<file path="src/rtl/period_meter_if.sv">
// Request/result bundle between a controller and the period meter.
// The meter takes the slave side; the controller issuing start takes the master side.
interface period_meter_if #(
  parameter int unsigned WIDTH = 32
);
  logic             start;
  logic             busy;
  logic             done;
  logic             timeout;
  logic [WIDTH-1:0] period;
  logic [WIDTH-1:0] high_time;

  modport master (
    output start,
    input  busy, done, timeout, period, high_time
  );

  modport slave (
    input  start,
    output busy, done, timeout, period, high_time
  );
endinterface

</file>
<file path="src/rtl/period_meter.sv">
// Measures period and high time of a slow asynchronous square wave in clk cycles,
// with a watchdog that posts a timeout when no full period arrives in time.
module period_meter #(
  parameter int unsigned WIDTH   = 32,
  parameter int unsigned TIMEOUT = 200_000_000
) (
  input  logic          clk,
  input  logic          rst_n,
  input  logic          sig_in,
  period_meter_if.slave bus
);

  localparam int unsigned     WD_W    = $clog2(TIMEOUT);
  localparam logic [WD_W-1:0] WD_LAST = WD_W'(TIMEOUT - 1);

  typedef enum logic [1:0] {
    ST_IDLE = 2'd0,
    ST_ARM  = 2'd1,
    ST_MEAS = 2'd2
  } state_e;

  state_e           state_q;
  logic             s0_q, s1_q, s2_q;
  logic [WIDTH-1:0] cnt_q, hi_q;
  logic [WD_W-1:0]  wd_q, wd_d;
  logic             busy_q, done_q, timeout_q;
  logic [WIDTH-1:0] period_q, high_q;
  logic             rise_s, wd_last_s;

  // Edge detect on the synchronised input and a watchdog step that saturates at its limit.
  always_comb begin
    rise_s    = s1_q & ~s2_q;
    wd_last_s = (wd_q == WD_LAST);
    if (wd_last_s) begin
      wd_d = wd_q;
    end else begin
      wd_d = wd_q + WD_W'(1);
    end
  end

  // Synchroniser, measurement FSM and registered result outputs.
  always_ff @(posedge clk) begin
    if (!rst_n) begin
      state_q   <= ST_IDLE;
      s0_q      <= 1'b0;
      s1_q      <= 1'b0;
      s2_q      <= 1'b0;
      cnt_q     <= '0;
      hi_q      <= '0;
      wd_q      <= '0;
      busy_q    <= 1'b0;
      done_q    <= 1'b0;
      timeout_q <= 1'b0;
      period_q  <= '0;
      high_q    <= '0;
    end else begin
      s0_q   <= sig_in;
      s1_q   <= s0_q;
      s2_q   <= s1_q;
      done_q <= 1'b0;
      case (state_q)
        ST_IDLE: begin
          if (bus.start) begin
            state_q <= ST_ARM;
            wd_q    <= '0;
            busy_q  <= 1'b1;
          end
        end
        ST_ARM: begin
          wd_q <= wd_d;
          if (rise_s) begin
            state_q <= ST_MEAS;
            cnt_q   <= WIDTH'(1);
            hi_q    <= WIDTH'(1);
          end else if (wd_last_s) begin
            state_q   <= ST_IDLE;
            busy_q    <= 1'b0;
            done_q    <= 1'b1;
            timeout_q <= 1'b1;
            period_q  <= '0;
            high_q    <= '0;
          end
        end
        // A rise landing on the watchdog's last cycle still yields a valid result.
        ST_MEAS: begin
          if (rise_s) begin
            state_q   <= ST_IDLE;
            busy_q    <= 1'b0;
            done_q    <= 1'b1;
            timeout_q <= 1'b0;
            period_q  <= cnt_q;
            high_q    <= hi_q;
          end else if (wd_last_s) begin
            state_q   <= ST_IDLE;
            busy_q    <= 1'b0;
            done_q    <= 1'b1;
            timeout_q <= 1'b1;
            period_q  <= '0;
            high_q    <= '0;
          end else begin
            cnt_q <= cnt_q + WIDTH'(1);
            hi_q  <= hi_q + WIDTH'(s1_q);
            wd_q  <= wd_d;
          end
        end
        default: begin
          state_q <= ST_IDLE;
          busy_q  <= 1'b0;
        end
      endcase
    end
  end

  assign bus.busy      = busy_q;
  assign bus.done      = done_q;
  assign bus.timeout   = timeout_q;
  assign bus.period    = period_q;
  assign bus.high_time = high_q;

endmodule
</file>
<file path="src/flat_wrapper.sv">
// flat-port wrapper written by rule: the top's interface ports become plain ports
module period_meter_flat 
#(
  parameter int unsigned WIDTH   = 32,
  parameter int unsigned TIMEOUT = 200_000_000
)
  (clk, rst_n, sig_in, bus_start, bus_busy, bus_done, bus_timeout, bus_period, bus_high_time);
  period_meter_if #(.WIDTH(WIDTH)) bus_i ();
  input  logic clk;
  input  logic rst_n;
  input  logic sig_in;
  input wire logic [$bits(bus_i.start)-1:0] bus_start;
  output wire logic [$bits(bus_i.busy)-1:0] bus_busy;
  output wire logic [$bits(bus_i.done)-1:0] bus_done;
  output wire logic [$bits(bus_i.timeout)-1:0] bus_timeout;
  output wire logic [$bits(bus_i.period)-1:0] bus_period;
  output wire logic [$bits(bus_i.high_time)-1:0] bus_high_time;
  assign bus_i.start = bus_start;
  assign bus_busy = bus_i.busy;
  assign bus_done = bus_i.done;
  assign bus_timeout = bus_i.timeout;
  assign bus_period = bus_i.period;
  assign bus_high_time = bus_i.high_time;
  period_meter #(.WIDTH(WIDTH), .TIMEOUT(TIMEOUT)) u_core (.clk(clk), .rst_n(rst_n), .sig_in(sig_in), .bus(bus_i));
endmodule
</file>
<file path="config.mk">
export PLATFORM = asap7
export DESIGN_NAME = period_meter_flat
export DESIGN_NICKNAME = d
export VERILOG_FILES = /design/src/rtl/period_meter_if.sv /design/src/rtl/period_meter.sv /design/src/flat_wrapper.sv
export SDC_FILE = /design/constraint.sdc
export NUM_CORES = 1
export LEC_CHECK = 0
export BUFFER_PORTS_ARGS = -buffer_cell BUFx4_ASAP7_75t_R
export CAP_MARGIN = 10
export CORE_MARGIN = 2
export CORE_UTILIZATION = 40
export CORNER = TC
export CTS_BUF_LIST = BUFx4_ASAP7_75t_R
export CTS_CLUSTER_SIZE = 30
export DETAILED_ROUTE_END_ITERATION = 6
export SETUP_SLACK_MARGIN = 15.0
export SLEW_MARGIN = 5
export SYNTH_ARGS = -nofsm -noshare
export SYNTH_HDL_FRONTEND = slang
export SYNTH_SLANG_ARGS = --single-unit
</file>
<file path="constraint.sdc">
# times in ps, capacitances in fF
create_clock -name clk -period 997 [get_ports clk]
set_input_delay 199.4 -clock clk [delete_from_list [all_inputs] [get_ports clk]]
set_output_delay 199.4 -clock clk [all_outputs]
set_load 5 [all_outputs]
</file>
<file path="asap7_excerpts/config.mk">
# Some lines of asap7/config.mk
# A value set with ?= is a default, which the design's own settings replace.
export DONT_USE_CELLS          = *x1p*_ASAP7* *xp*_ASAP7*
export DONT_USE_CELLS          += SDF* ICG*
export PLACE_DENSITY ?= 0.60
export MIN_ROUTING_LAYER       ?= M2
export MIN_CLK_ROUTING_LAYER   ?= M4
export MAX_ROUTING_LAYER       ?= M7
</file>
<file path="asap7_excerpts/tech.lef">
# Some lines of asap7/lef/asap7_tech_1x_201209.lef
LAYER M2
  TYPE ROUTING ;
  DIRECTION HORIZONTAL ;
  WIDTH 0.018 ;
  PITCH 0.045 0.036 ;
END M2
LAYER M3
  TYPE ROUTING ;
  DIRECTION VERTICAL ;
  PITCH 0.036 ;
  WIDTH 0.018 ;
END M3
LAYER M4
  TYPE ROUTING ;
  DIRECTION HORIZONTAL ;
  PITCH 0.048 ;
  WIDTH 0.024 ;
END M4
LAYER M5
  TYPE ROUTING ;
  DIRECTION VERTICAL ;
  PITCH 0.048 ;
  WIDTH 0.024 ;
END M5
LAYER M6
  TYPE ROUTING ;
  DIRECTION HORIZONTAL ;
  PITCH 0.064 ;
  WIDTH 0.032 ;
END M6
LAYER M7
  TYPE ROUTING ;
  DIRECTION VERTICAL ;
  PITCH 0.064 ;
  WIDTH 0.032 ;
  TYPE ROUTING ;
  DIRECTION VERTICAL ;
END M7
# Some lines of asap7/lef/asap7sc7p5t_28_R_1x_220121a.lef
SITE asap7sc7p5t
  CLASS CORE ;
  SIZE 0.054 BY 0.270 ;
END asap7sc7p5t
</file>
<file path="asap7_excerpts/setRC.tcl">
# Some lines of asap7/setRC.tcl
# Resistance in kohm and capacitance in fF, per um of wire. Final timing uses extracted values instead.
set_layer_rc -layer M2 -resistance 4.62311E-02 -capacitance 1.84542E-01
set_layer_rc -layer M3 -resistance 3.63251E-02 -capacitance 1.53955E-01
set_layer_rc -layer M4 -resistance 2.03083E-02 -capacitance 1.89434E-01
set_layer_rc -layer M5 -resistance 1.93005E-02 -capacitance 1.71593E-01
set_layer_rc -layer M6 -resistance 1.18619E-02 -capacitance 1.76146E-01
set_layer_rc -layer M7 -resistance 1.25311E-02 -capacitance 1.47030E-01
set_wire_rc -signal -resistance 3.23151E-02 -capacitance 1.73323E-01
set_wire_rc -clock -resistance 5.13971E-02 -capacitance 1.44549E-01
</file>
<file path="asap7_excerpts/cells.lib">
/* An excerpt, not the whole library; the values are those that the flow read. It holds, for a
   selection of cell families, the type with the most total area after synthesis (run 1). Some cells
   of the worst setup path after synthesis (run 1) are included. Some of that path's arcs have their
   delay table, in full. The other tables are samples, cut to their first index points. All files
   have the units and conditions of the first. Other cells, attributes and tables are omitted. */
/* asap7/lib/NLDM/asap7sc7p5t_AO_RVT_TT_nldm_211120.lib.gz */
library (asap7sc7p5t_AO_RVT_TT_nldm_211120) {
  delay_model : table_lookup;
  capacitive_load_unit (1,ff);
  leakage_power_unit : "1pW";
  time_unit : "1ps";
  voltage_unit : "1V";
  nom_temperature : 25;
  nom_voltage : 0.7;
  operating_conditions (PVT_0P7V_25C) {
    process : 1;
    temperature : 25;
    voltage : 0.7;
  }
  cell (AO21x1_ASAP7_75t_R) {
    area : 0.08748;
    leakage_power () {
      value : 121.333;
    }
    pin (Y) {
      direction : output;
      function : "(A1 * A2) + (B)";
    }
    pin (A1) {
      direction : input;
      capacitance : 0.556025;
    }
    pin (A2) {
      direction : input;
      capacitance : 0.57002;
    }
    pin (B) {
      direction : input;
      capacitance : 0.570737;
    }
  }
}
/* asap7/lib/NLDM/asap7sc7p5t_OA_RVT_TT_nldm_211120.lib.gz */
library (asap7sc7p5t_OA_RVT_TT_nldm_211120) {
  cell (OA211x2_ASAP7_75t_R) {
    area : 0.11664;
    leakage_power () {
      value : 158.446;
    }
    pin (Y) {
      direction : output;
      function : "(A1 * B * C) + (A2 * B * C)";
    }
    pin (A1) {
      direction : input;
      capacitance : 0.488092;
    }
    pin (A2) {
      direction : input;
      capacitance : 0.516908;
    }
    pin (B) {
      direction : input;
      capacitance : 0.393812;
    }
    pin (C) {
      direction : input;
      capacitance : 0.404454;
    }
  }
}
/* asap7/lib/NLDM/asap7sc7p5t_SEQ_RVT_TT_nldm_220123.lib */
library (asap7sc7p5t_SEQ_RVT_TT_nldm_220123) {
  lu_table_template (delay_template_7x7) {
    variable_1 : input_net_transition;
    variable_2 : total_output_net_capacitance;
  }
  power_lut_template (passive_power_template_7x1) {
    variable_1 : input_transition_time;
  }
  cell (DFFHQNx1_ASAP7_75t_R) {
    area : 0.2916;
    leakage_power () {
      value : 229.737;
    }
    pin (QN) {
      direction : output;
      function : "IQN";
      timing () {
        related_pin : "CLK";
        timing_sense : non_unate;
        timing_type : rising_edge;
        cell_fall (delay_template_7x7) {
          index_1 ("5, 10, 20, 40, 80, 160, 320");
          index_2 ("0.72, 1.44, 2.88, 5.76, 11.52, 23.04, 46.08");
          values ( \
            "45.3965, 50.6291, 58.9449, 71.3712, 92.0028, 130.155, 205.035", \
            "47.1353, 52.3665, 60.6831, 73.1098, 93.7363, 131.906, 206.78", \
            "50.4067, 55.6394, 63.9543, 76.3841, 97.0178, 135.181, 210.049", \
            "56.0443, 61.2689, 69.5821, 82.014, 102.663, 140.816, 215.688", \
            "63.7522, 69.0054, 77.3232, 89.7627, 110.403, 148.556, 223.446", \
            "74.2208, 79.4393, 87.7537, 100.194, 120.85, 159.017, 233.905", \
            "88.24, 93.4425, 101.744, 114.199, 134.848, 173.039, 247.907" \
          );
        }
      }
    }
    pin (CLK) {
      direction : input;
      capacitance : 0.474736;
      internal_power () {
        when : "(!D * !QN)";
        fall_power (passive_power_template_7x1) {
          index_1 ("5, 10, 20");
          values ( \
            "0.573837, 0.570405, 0.564506" \
          );
        }
      }
    }
    pin (D) {
      direction : input;
      capacitance : 0.558822;
    }
    ff (IQN,IQNN) {
      clocked_on : "CLK";
      next_state : "!D";
    }
  }
}
/* asap7/lib/NLDM/asap7sc7p5t_SIMPLE_RVT_TT_nldm_211120.lib.gz */
library (asap7sc7p5t_SIMPLE_RVT_TT_nldm_211120) {
  lu_table_template (delay_template_7x7_x1) {
    variable_1 : input_net_transition;
    variable_2 : total_output_net_capacitance;
  }
  cell (NAND2x1_ASAP7_75t_R) {
    area : 0.08748;
    leakage_power () {
      value : 91.2355;
    }
    pin (Y) {
      direction : output;
      function : "(!A) + (!B)";
    }
    pin (A) {
      direction : input;
      capacitance : 0.990183;
    }
    pin (B) {
      direction : input;
      capacitance : 0.990331;
    }
  }
  cell (OR4x1_ASAP7_75t_R) {
    area : 0.10206;
    pin (Y) {
      direction : output;
      function : "(A) + (B) + (C) + (D)";
      timing () {
        related_pin : "C";
        timing_sense : positive_unate;
        timing_type : combinational;
        cell_fall (delay_template_7x7_x1) {
          index_1 ("5, 10, 20, 40, 80, 160, 320");
          index_2 ("0.72, 1.44, 2.88, 5.76, 11.52, 23.04, 46.08");
          values ( \
            "35.9731, 40.037, 46.6531, 57.6871, 77.3839, 115.103, 189.812", \
            "37.0221, 41.0928, 47.6996, 58.7343, 78.4318, 116.153, 190.878", \
            "39.0437, 43.1296, 49.7185, 60.7637, 80.4681, 118.192, 192.902", \
            "42.902, 46.9748, 53.553, 64.5761, 84.3151, 121.999, 196.723", \
            "48.9047, 53.1594, 59.9944, 71.2785, 91.1183, 128.847, 203.599", \
            "57.799, 62.252, 69.3914, 80.9664, 101.113, 139.253, 214.079", \
            "72.4638, 77.395, 85.0351, 97.0847, 117.632, 155.857, 231.049" \
          );
        }
      }
    }
    pin (A) {
      direction : input;
      capacitance : 0.596175;
    }
    pin (B) {
      direction : input;
      capacitance : 0.551855;
    }
    pin (C) {
      direction : input;
      capacitance : 0.547777;
    }
    pin (D) {
      direction : input;
      capacitance : 0.567232;
    }
  }
}
</file>
---- Word level (Yosys, flattened, before mapping) ----
Index checks and enable logic that the tools add are counted.
cells by class
  mux-type cells .......................... 38
  bitwise gates (word level) .............. 2
  reduce and logical (&&, ||, !) cells .... 7
  eq/ne operators ......................... 8
  add/subtract/negate cells ............... 3
operators with widths
  cell                                                                     number
  32-bit 2-to-1 mux                                                        11
  32-bit case mux with 2 select lines                                      4
  28-bit 2-to-1 mux                                                        4
  28-bit case mux with 3 select lines                                      1
  32-bit by 1-bit adder with 32-bit output                                 1
  32-bit by 1-bit adder with 32-bit output, second input constant          1
  28-bit by 1-bit adder with 28-bit output, second input constant          1
  28-bit equality test, second input constant                              1
  1-bit 2-to-1 mux                                                         10
  2-bit 2-to-1 mux                                                         4
  2-bit inequality test, second input constant                             4
  4-bit AND reduction                                                      2
  2-bit case mux with 3 select lines                                       1
  1-bit case mux with 2 select lines                                       2
  2-bit AND reduction                                                      2
  1-bit case mux with 3 select lines                                       1
  3-bit nonzero test                                                       1
  2-bit by 1-bit equality test with 1-bit output, second input constant    1
  2-bit equality test, second input constant                               1
  2-bit zero test                                                          1
  2-bit by 1-bit inequality test with 1-bit output, second input constant  1
  2-bit nonzero test                                                       1
  1-bit AND                                                                1
  1-bit inverter                                                           1
storage, ports and cells
  input port bits ......................... 4
  output and inout bits ................... 67
  register bits after elaboration ......... 164
  logic and storage cells ................. 70

---- Logic depth before layout (Yosys ltp) ----
Gate-level depths: netlist (run 1).
  word-level depth ........................ 5
  mapped depth ............................ 10
  mapped depth without buffers ............ 7

---- Least setup slack after synthesis (run 1) ----
No wires, ideal clock.
  kind .................................... reg2reg
  start ................................... register u_core.wd_q[3]
  end ..................................... register u_core.wd_q[20]
  data required time ...................... 979.6 ps
  slack ................................... 599.3 ps
  path buffers ............................ 3
  cell stages (with the launch flop) ...... 11
  clock period less this slack ............ 397.7 ps
  library setup time ...................... 17.4 ps
  data arrival time ....................... 380.2 ps
  cell sequence ........................... DFFHQNx1 OR5x1 OR4x1 BUFx3 OR4x1 BUFx6f AOI21x1 AND3x4 BUFx6f AO21x1 OA21x2
on the way
  longest elaborated chain between the ends .. 5
  elaborated cells on any way between the ends .. 8
  classes of those cells .................. add/sub (1); eq/ne (2); mux (4); reduce/logical (1)
ends and longest elaborated chain
  item                                                                                     line                                    source
  from (decl)                                                                              period_meter.sv:25                      logic [WD_W-1:0] wd_q, wd_d;
  from (signal assigned)                                                                   period_meter.sv:70                      wd_q <= wd_d;
  from (signal assigned)                                                                   period_meter.sv:103                     wd_q <= wd_d;
  28-bit by 1-bit adder with 28-bit output / 28-bit equality test (equally long branches)  period_meter.sv:37, period_meter.sv:33
  28-bit 2-to-1 mux                                                                        period_meter.sv:34                      if (wd_last_s) begin
  28-bit 2-to-1 mux                                                                        period_meter.sv:93                      end else if (wd_last_s) begin
  28-bit 2-to-1 mux                                                                        period_meter.sv:86                      if (rise_s) begin
  28-bit case mux with 3 select lines                                                      period_meter.sv:61                      case (state_q)
Several ways; a longest one is shown, not always the timed one. The select of a mux whose other input is x is not followed.
A chain may end at the register's enable or synchronous reset.

---- Worst setup path after layout (run 1) ----
  start ................................... register u_core.wd_q[3]
  end ..................................... register u_core.wd_q[6]
Same word-level chain as after synthesis.

---- The excerpt's cells in the synthesized netlist (run 1) ----
cells by type
  cell                           number  area of all instances (sq um)
  DFFHQNx1                       164     47.822
  AO21x1                         108     9.448
  OA211x2                        72      8.398
  NAND2x1                        86      7.523
  OR4x1                          36      3.674
  types not in the excerpt (29)  487     42.574
  all cells                      953     119.439

---- Worst setup path after synthesis (run 1), arc by arc ----
No wires, ideal clock.
start of the path
  kind .................................... reg2reg
  clock arrival at the launching flip-flop .. 0.0 ps
arcs
  cell      pins       edge in and out  slew at the input (ps)  load (fF)  arc delay (ps)  arrival at the output (ps)
  DFFHQNx1  CLK -> QN  rise -> fall     0.0                     2.23       53.4            53.4
  OR5x1     D -> Y     fall -> fall     30.4                    3.21       62.8            116.3
  OR4x1     D -> Y     fall -> fall     33.7                    0.63       41.4            157.6
  BUFx3     A -> Y     fall -> fall     13.7                    5.17       24.9            182.5
  OR4x1     C -> Y     fall -> fall     16.2                    2.35       46.5            229.1
  BUFx6f    A -> Y     fall -> fall     25.2                    7.29       26.1            255.2
  AOI21x1   A2 -> Y    fall -> rise     13.3                    4.26       26.4            281.5
  AND3x4    C -> Y     rise -> rise     43.7                    4.59       37.5            319.1
  BUFx6f    A -> Y     rise -> rise     18.6                    8.32       23.6            342.6
  AO21x1    B -> Y     rise -> rise     16.6                    0.57       16.8            359.5
  OA21x2    B -> Y     rise -> rise     10.4                    0.56       20.8            380.2
end of the path
  data arrival time ....................... 380.2 ps
  data required time ...................... 979.6 ps
  slack ................................... 599.3 ps

==> run metrics, run 1 <==
relative slew slack=-38.3%; leading cell type in the layout, fill and taps excluded=DFFHQNx1; post-synth top area share=40.0%; CP max stage cell=OR4x1; worst path required time=1060 ps; unique cell type count in the Yosys netlist=34; PD cells=2540 nW/µm²; Root Driver=BUFx4; Max stage delay on crit path=81 ps; CTS tree=done; multi-input logic area=61.5 µm²; buffers added on ports=70; Core Rows=63; pre-CTS WS=488 ps; Final WS setup=488 ps; area leader, netlist=DFFHQNx1; post-CTS sizing=0; synth warn=1; gr ovfl total=0; HP Class=flop to flop; # fillers=1488; Mean Syn Cell Area=0.125 µm²; Crit path buffers/inverters=1; final-report hold violation count=0; DP HPWL=1640 µm; ranking of synthesized cells by area=DFFHQNx1 (40%), AO21x1 (7.9%), OA211x2 (7.0%); Via Count=8083; failing checks=max-slew violations; Avg WL per Cell=2.14 µm; post-synthesis cell count=953; n_diodes=0; Highest Clock Rate=1.96 GHz; Final Instance Area=129 µm²; H-tree levels=4; Detailed Routing Iterations Pass 1=4; leakage=0.129 µW; worst-margin pin slew=442 ps; I/O pins=71; placed cells=1087; Mapped Area=119 µm²; setup violators final=0; Setup Buffers After CTS=0; Final period util=51.0%; Final Wtd Congestion=0.557; antenna viol nets, final=0; Iter 0 DRT Violations=183; hold slack=55.3 ps; vias in the first global route=7349; Critical Path Source Type=flop; clock sinks=164; cells along the critical path=OR5x1 -> OR4x1 -> OR4x1 -> NAND3x1 -> BUFx3 -> AND2x2 -> OR3x1 -> AND4x1; TritonCTS Buffers=17; Critical Path End Type=flop; status=complete, but fails checks; Worst EP arrival=572 ps; register area=47.8 µm²; CTS clock-pin slew for the worst setup and hold paths=29 ps; Pins Over Slew Limit=84; RSZ-0062 raised after global routing=false; DRC errors left=0; hold_buf cts=0; syn_nets=957; cell repeated most along the worst path=OR4x1; commonest non-fill, non-tap cells in the layout=DFFHQNx1 (164), INVx1 (112), AO21x1 (108); Fin Setup TNS=0 ps; critical-path maximum fanout=30; # Max-Cap Violations=0; area of the die=453 µm²; first-pass GRT wire length=3780 µm; clock tree buffer depth=2; Post-layout nets=984; Clk Latency, worst-skew pair=79 ps; Seq cells post-synth=164; post-synthesis sequential area ratio=40.0%; Via density=7.22; Die Width=21.3 µm; DRT Wirelength=2390 µm; core area=293 µm²; family with the most delay on the worst path=simple AND/OR/NAND/NOR gates; Area Overhead vs Synth=7.68%; worst vdd ir=0.721 mV; Post-Place Cell Area=125 µm²; largest net degree at the start of global routing=129; crit path kind=flop to flop; Non-Filler Instances=1119; GRT Overall Usage=6.29%; Tmin final=509 ps; Initial Utilization=40.8%; share of cells above drive strength 1=29.4%; Die H=21.3 µm; clock skew=7.76 ps
==> logic make-up after synthesis <==
family	after synthesis	synth area share, %
buffers and inverters	178	8.46
XOR/XNOR	14	1.89
AND/OR/NAND/NOR	303	23.7
AO/OA/AOI/OAI	294	25.9
flip-flops	164	40.0
==> cell usage after synthesis <==
master	number
AO22x1	1
AO21x1	108
NAND3x1	4
AND4x1	4
BUFx6f	4
AO21x2	1
NOR2x1	22
AOI21x1	26
NOR3x1	5
BUFx3	4
XNOR2x2	7
DFFHQNx1	164
AOI22x1	3
BUFx4f	1
AND2x2	39
OR5x1	14
OR2x2	19
AO32x1	5
OA21x2	39
AO31x2	1
AND3x1	30
AND2x4	1
XOR2x2	6
AND3x4	1
XOR2x1	1
OAI21x1	35
BUFx2	57
OA211x2	72
INVx1	112
NAND2x1	86
OR4x1	36
AOI211x1	2
OR3x1	42
OAI22x1	1
==> worst reg2reg max path: stages, from the launching register on <==
cell and delay (ps):
DFFHQNx1 64, OR5x1 65, OR4x1 66, OR4x1 81
NAND3x1 38, BUFx3 57, AND2x2 58, OR3x1 34
AND4x1 32
==> power by group <==
group          total, µW  switching, µW  internal (µW)
clock                110           72.1           38.3
combinational       21.0           14.3           6.65
sequential           196          0.963            195
total                327           87.3            240
==> final timing paths <==
kind,startpoint,endpoint,slack [ps],cells past startpoint
setup / recovery,u_core.wd_q[3],u_core.wd_q[6],488,8
hold / removal,u_core.s0_q,u_core.s1_q,55,1
setup reg to reg,u_core.wd_q[3],u_core.wd_q[6],488,8
hold reg to reg,u_core.s0_q,u_core.s1_q,55,1
==> flip-flops by register name, indices dropped and copies added (netlist names), 2 cells and up <==
name / cells
u_core.bus.high_time: 32
u_core.bus.period: 32
u_core.cnt_q: 32
u_core.hi_q: 32
u_core.wd_q: 28
u_core.state_q: 2
==> layout make-up <==
| type | instances | area share [%] |
|---|---|---|
| Inverter | 112 | 3.81 |
| Sequential cell | 164 | 37.2 |
| Clock buffer | 18 | 1.43 |
| Clock inverter | 14 | 1.02 |
| Multi-Input combinational cell | 611 | 47.8 |
| Timing Repair Buffer | 74 | 5.87 |
| Tap cell | 126 | 2.86 |
==> layer usage <==
layer | vias up | GRT usage [%] | wire, µm
M7 | - | 0 | 0
M6 | 0 | 0 | 0
M5 | 0 | 1.10 | 40
M4 | 61 | 1.69 | 146
M3 | 345 | 12.9 | 1170
M2 | 4345 | 14.7 | 1040
M1 | 3332 | - | -
==> stage by stage <==
stage | util, % | power, µW
after detailed placement | 42.8 | 225
after global placement | 42.8 | 225
final | 43.9 | 327
after floorplan | - | 224
after global routing | 43.9 | 336
after CTS | 43.9 | 329
No activity file was read; power rests on OpenSTA's default activity.
==> run 2, diff against run 1 <==
- clock period: 997 -> 500 ps (I/O delays scaled with it)
==> run 2 against run 1 <==
Effect of this change: the run now ends clean; register-to-register slack lost 430 ps; via count increased by 1.1%; global-route usage increased by 0.14 points; clock skew is 1.2 ps higher; routed wire length grew 2.2%; die area unchanged; core utilization grew 0.38 points; clock power grew 110%; total power increased by 100%; critical path type unchanged; largest cell class unchanged.
==> run metrics, run 2 (synthesis results as in run 1) <==
# Max-Cap Violations=0 (unchanged); buffers added on ports=70 (unchanged); Final Wtd Congestion=0.558 (+0.14%); n_diodes=0 (unchanged); cell repeated most along the worst path=OR4x1; share of cells above drive strength 1=30.1% (+0.70 points); worst vdd ir=1.60 mV (+120%); Non-Filler Instances=1129 (+0.89%); Clk Latency, worst-skew pair=80 ps (about the same); clock tree buffer depth=2 (unchanged); final-report hold violation count=0 (unchanged); Power Total=661 µW (+100%); Fin Setup TNS=0 ps (unchanged); clock skew=8.93 ps (+1.17 ps); Iter 0 DRT Violations=212 (+16%); Critical Path End Type=flop; Core Rows=63 (unchanged); placed cells=1097 (+0.92%); clock sinks=164 (unchanged); Worst EP arrival=499 ps (-74 ps); hold_sp=sig_in; Root Driver=BUFx4; DP HPWL=1690 µm (+3.1%); Pins Over Slew Limit=0 (-100%); CTS tree=done; Clock power frac=34.5% (+0.7 points); Die H=21.3 µm (unchanged); Post-layout nets=994 (+1.0%); I/O pins=71 (unchanged); Via Count=8170 (+1.1%); GRT Overall Usage=6.43% (+0.14 points); core area=293 µm² (unchanged); HP Class=input port to flop; Comb pwr share=6.6% (+0.2 points); RSZ-0062 raised after global routing=false; CP max stage cell=NAND3x1; PD cells=5100 nW/µm² (+100%); Highest Clock Rate=2.29 GHz (+16%); critical-path maximum fanout=14 (-53%); largest net degree at the start of global routing=77 (-40%); Die Width=21.3 µm (unchanged); Tmin final=437 ps (-71.7 ps); leading cell type in the layout, fill and taps excluded=DFFHQNx1; Via density=7.24 (+0.18%); CP Launch Point=u_core.wd_q[1]; CTS clock-pin slew for the worst setup and hold paths=29 ps (about the same); Detailed Routing Iterations Pass 1=4 (unchanged); Setup Buffers After CTS=0 (unchanged); worst r2r src=u_core.wd_q[1]; sequential share of power=59.0% (-0.8 points); leakage=0.131 µW (+1.7%); gr ovfl total=0 (unchanged); Initial Utilization=40.8% (unchanged); Avg WL per Cell=2.17 µm (+1.3%); Sw Share=26.7% (-0.044 points); Max stage delay on crit path=71 ps (-10 ps); vias in the first global route=7463 (+1.6%); first-pass GRT wire length=3860 µm (+2.1%); crit path kind=flop to flop; post-CTS sizing=0 (unchanged); hold_buf cts=0 (unchanged); area of the die=453 µm² (unchanged); worst-margin pin slew=180 ps (-263 ps); H-tree levels=4 (unchanged); DRC errors left=0 (unchanged); Area Overhead vs Synth=8.61%; DRT Wirelength=2450 µm (+2.2%); TritonCTS Buffers=17 (unchanged); cell internal pwr=485 µW (+100%); antenna viol nets, final=0 (unchanged); Critical Path Source Type=flop; commonest non-fill, non-tap cells in the layout=DFFHQNx1 (164), INVx1 (112), AO21x1 (108); Final Instance Area=130 µm² (+0.86%); worst path required time=562 ps (-499 ps); NetSw=176 µW (+100%); cells along the critical path=OR5x1 -> OR4x1 -> OR4x1 -> NAND3x1 -> AND2x2 -> OR3x1 -> AND4x1; Post-Place Cell Area=126 µm² (+0.79%); Final period util=87.4% (+36 points); setup violators final=0 (unchanged); status=completed; relative slew slack=43.9% (+82 points)
## run 2: cell count changes in the layout (fill, tap and decap cells not counted)
| cell | before | now |
|---|---|---|
| BUFx3 | 3 | 11 |
| INVx2 | 6 | 3 |
| INVx5 | 4 | 1 |
| BUFx4 | 88 | 90 |
| BUFx6f | 1 | 3 |
| INVx6 | 0 | 2 |
| INVx3 | 2 | 3 |
| INVx4 | 1 | 2 |
## run 2: layout make-up
class                      count  area, µm²
tap                          126       3.67
sequential                   164       47.8
clock inverter                12       1.22
timing repair buffer          84       8.54
multi-input combinational    611       61.5
fill                        1541        163
clock buffer                  20       2.04
inverter                     112       4.90
## run 2: power by group through the flow
stage          Sequential [µW]  Combinational [µW]  Clock, µW
2_1_floorplan              407                39.7          0
3_3_place_gp               407                43.7          0
3_5_place_dp               407                43.8          0
4_1_cts                    390                43.9        232
5_1_grt                    390                46.1        243
6_report                   390                43.3        228
## run 2: path summary, 6_finish.rpt
check                   endpoint  cells after the start  slack [ps]
setup / recovery  u_core.wd_q[6]                      7          63
hold / removal       u_core.s0_q                      2          43
hold reg to reg      u_core.s1_q                      1          49
setup reg to reg  u_core.wd_q[6]                      7          63
## run 2: stage by stage
stage | hold WS, ps | setup slack [ps] | util [%]
finish | 43.4 | 62.8 | 44.3
global route | 37.9 | 43.7 | 44.3
CTS | 44.3 | 61.5 | 44.3
detailed placement | 49.4 | 66.2 | 43.2
global placement | 49.2 | 73.2 | 43.2
floorplan | 48.9 | 102 | -
## run 2: layer usage
metal	share of wire, %	track usage [%]	wire (µm)
M2	43	15.0	1050
M3	50	13.2	1220
M5	1.3	1.01	31
M7	0	0	0
M6	0	0	0
M4	5.9	1.91	144
## run 2: critical path: cells and delay by family (launching register included)
family | cells | cell delay (ps)
DFF | 1 | 68
and+or+nand+nor | 7 | 351
==> run 3, diff against run 2 <==
- ABC_AREA: not set -> 1
- CORE_MARGIN: 2 -> not set
==> run 3 against run 2 <==
Effect of this change: clock power hardly changed; sequential share of layout area is 8.4 points lower; clock skew is 1.5 ps lower; die area is 5.4% higher; critical path type unchanged.
==> run metrics, run 3 <==
Critical Path End Type=flop; Avg WL per Cell=2.06 µm (-5.1%); Via density=7.00 (-3.2%); Post-layout nets=1336 (+34%); Via Count=10.4k (+28%); Async SR Flop Fraction=0% (unchanged); Non-Filler Instances=1491 (+32%); Fin Setup TNS=0 ps (unchanged); worst-margin pin slew=172 ps (-8.05 ps); Iter 0 DRT Violations=177 (-17%); relative slew slack=46.4% (+2.5 points); clock tree buffer depth=2 (unchanged); Critical Path Source Type=flop; worst vdd ir=1.37 mV (-15%); CP max stage cell=DFFHQNx1; hold_buf cts=0 (unchanged); antenna viol nets, final=0 (unchanged); buffers added on ports=70 (unchanged); commonest non-fill, non-tap cells in the layout=NAND2x1 (175), DFFHQNx1 (164), INVx1 (161); Worst EP arrival=481 ps (-18 ps); Final period util=83.8% (-3.7 points); final-report hold violation count=0 (unchanged); post-synthesis sequential area ratio=30.3% (-9.7 points); # fillers=2022 (+31%); Setup Buffers After CTS=0 (unchanged); DP HPWL=2100 µm (+24%); TritonCTS Buffers=17 (unchanged); ranking of synthesized cells by area=DFFHQNx1 (30%), NAND2x1 (9.7%), AOI21x1 (7.7%); leakage=0.152 µW (+16%); Die H=21.8 µm (+2.7%); Core Rows=73 (+16%); setup violators final=0 (unchanged); n_diodes=0 (unchanged); crit path kind=flop to flop; PD cells=3980 nW/µm² (-22%); Max stage delay on crit path=76 ps (+5 ps); Mapped Area=158 µm² (+32%); clock skew=7.44 ps (-1.49 ps); # Max-Cap Violations=0 (unchanged); Seq cells post-synth=164 (unchanged); largest net degree at the start of global routing=100 (+30%); Clk Latency, worst-skew pair=82 ps (+2 ps); Final Wtd Congestion=0.549 (-1.5%); first-pass GRT wire length=5010 µm (+30%); placed cells=1459 (+33%); cell repeated most along the worst path=NAND2x1; DRT Wirelength=3070 µm (+25%); cells along the critical path=NOR2x2 -> NAND2x1 -> INVx2 -> NAND2x1 -> NOR2x1 -> NAND2x1 -> NOR2x2 -> BUFx6f -> OA21x2 -> AOI211x1; Synth Flop Type=DFFHQNx1; area of the die=477 µm² (+5.4%); status=completed; HP Class=input port to flop; unique cell type count in the Yosys netlist=30 (-12%); post-CTS sizing=0 (unchanged); Tmin final=419 ps (-18.4 ps); Initial Utilization=40.3% (-0.42 points); gr ovfl total=0 (unchanged); Detailed Routing Iterations Pass 1=3 (-1); syn_nets=1309 (+37%); clock sinks=164 (unchanged); I/O pins=71 (unchanged); Highest Clock Rate=2.39 GHz (+4.4%); H-tree levels=4 (unchanged); DRC errors left=0 (unchanged); post-synth top area share=30.3% (-9.7 points); Mean Syn Cell Area=0.121 µm² (-3.6%); synth warn=1 (unchanged); CTS clock-pin slew for the worst setup and hold paths=29 ps (about the same); cell with the most instances after synthesis=NAND2x1; GRT Overall Usage=8.01% (+1.6 points); post-synthesis cell count=1305 (+37%); CTS tree=done; Pins Over Slew Limit=0 (unchanged); critical-path maximum fanout=33 (+19); vias in the first global route=9834 (+32%); synth cell count leaders=NAND2x1 (175), DFFHQNx1 (164), INVx1 (163); share of cells above drive strength 1=22.7% (-7.4 points); Root Driver=BUFx4; core area=391 µm² (+33%); RSZ-0062 raised after global routing=false; area leader, netlist=DFFHQNx1; Die Width=21.8 µm (+2.7%); Area Overhead vs Synth=6.50%; leading cell type in the layout, fill and taps excluded=NAND2x1; worst path required time=562 ps (about the same)
[run 3: cell type report]
cell class	instances	area [µm²]	share of cell area [%]
sequential	164	47.8	28.5
clock inverter	13	1.22	0.730
inverter	165	7.30	4.35
clock buffer	19	1.94	1.16
tap	146	4.26	2.54
multi-input combinational	896	96.3	57.4
timing repair buffer	88	9.01	5.37
[run 3: power breakdown]
group,leakage (µW),total [µW],internal [µW],switching [µW]
clock network,0.00338,225,78.8,146
registers,0.0359,390,388,1.95
logic,0.113,53.0,11.2,41.7
[run 3: cell families after synthesis]
logic type / count (synthesis) / share of synthesized area [%]
AND/OR/NAND/NOR: 536 / 32.4
flip-flops: 164 / 30.3
AO/OA/AOI/OAI: 325 / 25.1
XOR/XNOR: 35 / 3.56
buffers and inverters: 245 / 8.56
[run 3: metal layers]
metal / wire length [µm] / GRT usage [%] / up-vias
M6: 0 / 0 / 0
M2: 1400 / 20.1 / 5770
M3: 1450 / 15.2 / 317
M1: - / - / 4302
M7: 0 / 0 / -
M5: 54 / 1.78 / 0
M4: 161 / 1.90 / 52
[run 3: final timing paths]
path | startpoint | endpoint | slack (ps) | cells past startpoint
min | sig_in | u_core.s0_q | 42 | 2
max | u_core.wd_q[14] | u_core.bus.period[20] | 81 | 10
min reg2reg | u_core.s0_q | u_core.s1_q | 48 | 1
max reg2reg | u_core.wd_q[14] | u_core.bus.period[20] | 81 | 10
[run 3: worst max-delay path: cells and delay by family, from the launching register on]
family	cells	cell delay [ps]
buf+inv	2	65
flops	1	76
simple gates	6	179
compound gates	2	49
[run 3: per-stage QoR]
step	utilization [%]	worst slack [ps]	hold slack (ps)	total power, µW	instance area [µm²]
after floorplan	-	167	48.9	455	158
after global placement	42.2	107	49.4	460	165
after detailed placement	42.2	102	49.7	460	165
after CTS	43.0	92.4	38.7	675	168
after global routing	43.0	62.1	34.8	688	168
final	43.0	81.2	42.5	668	168
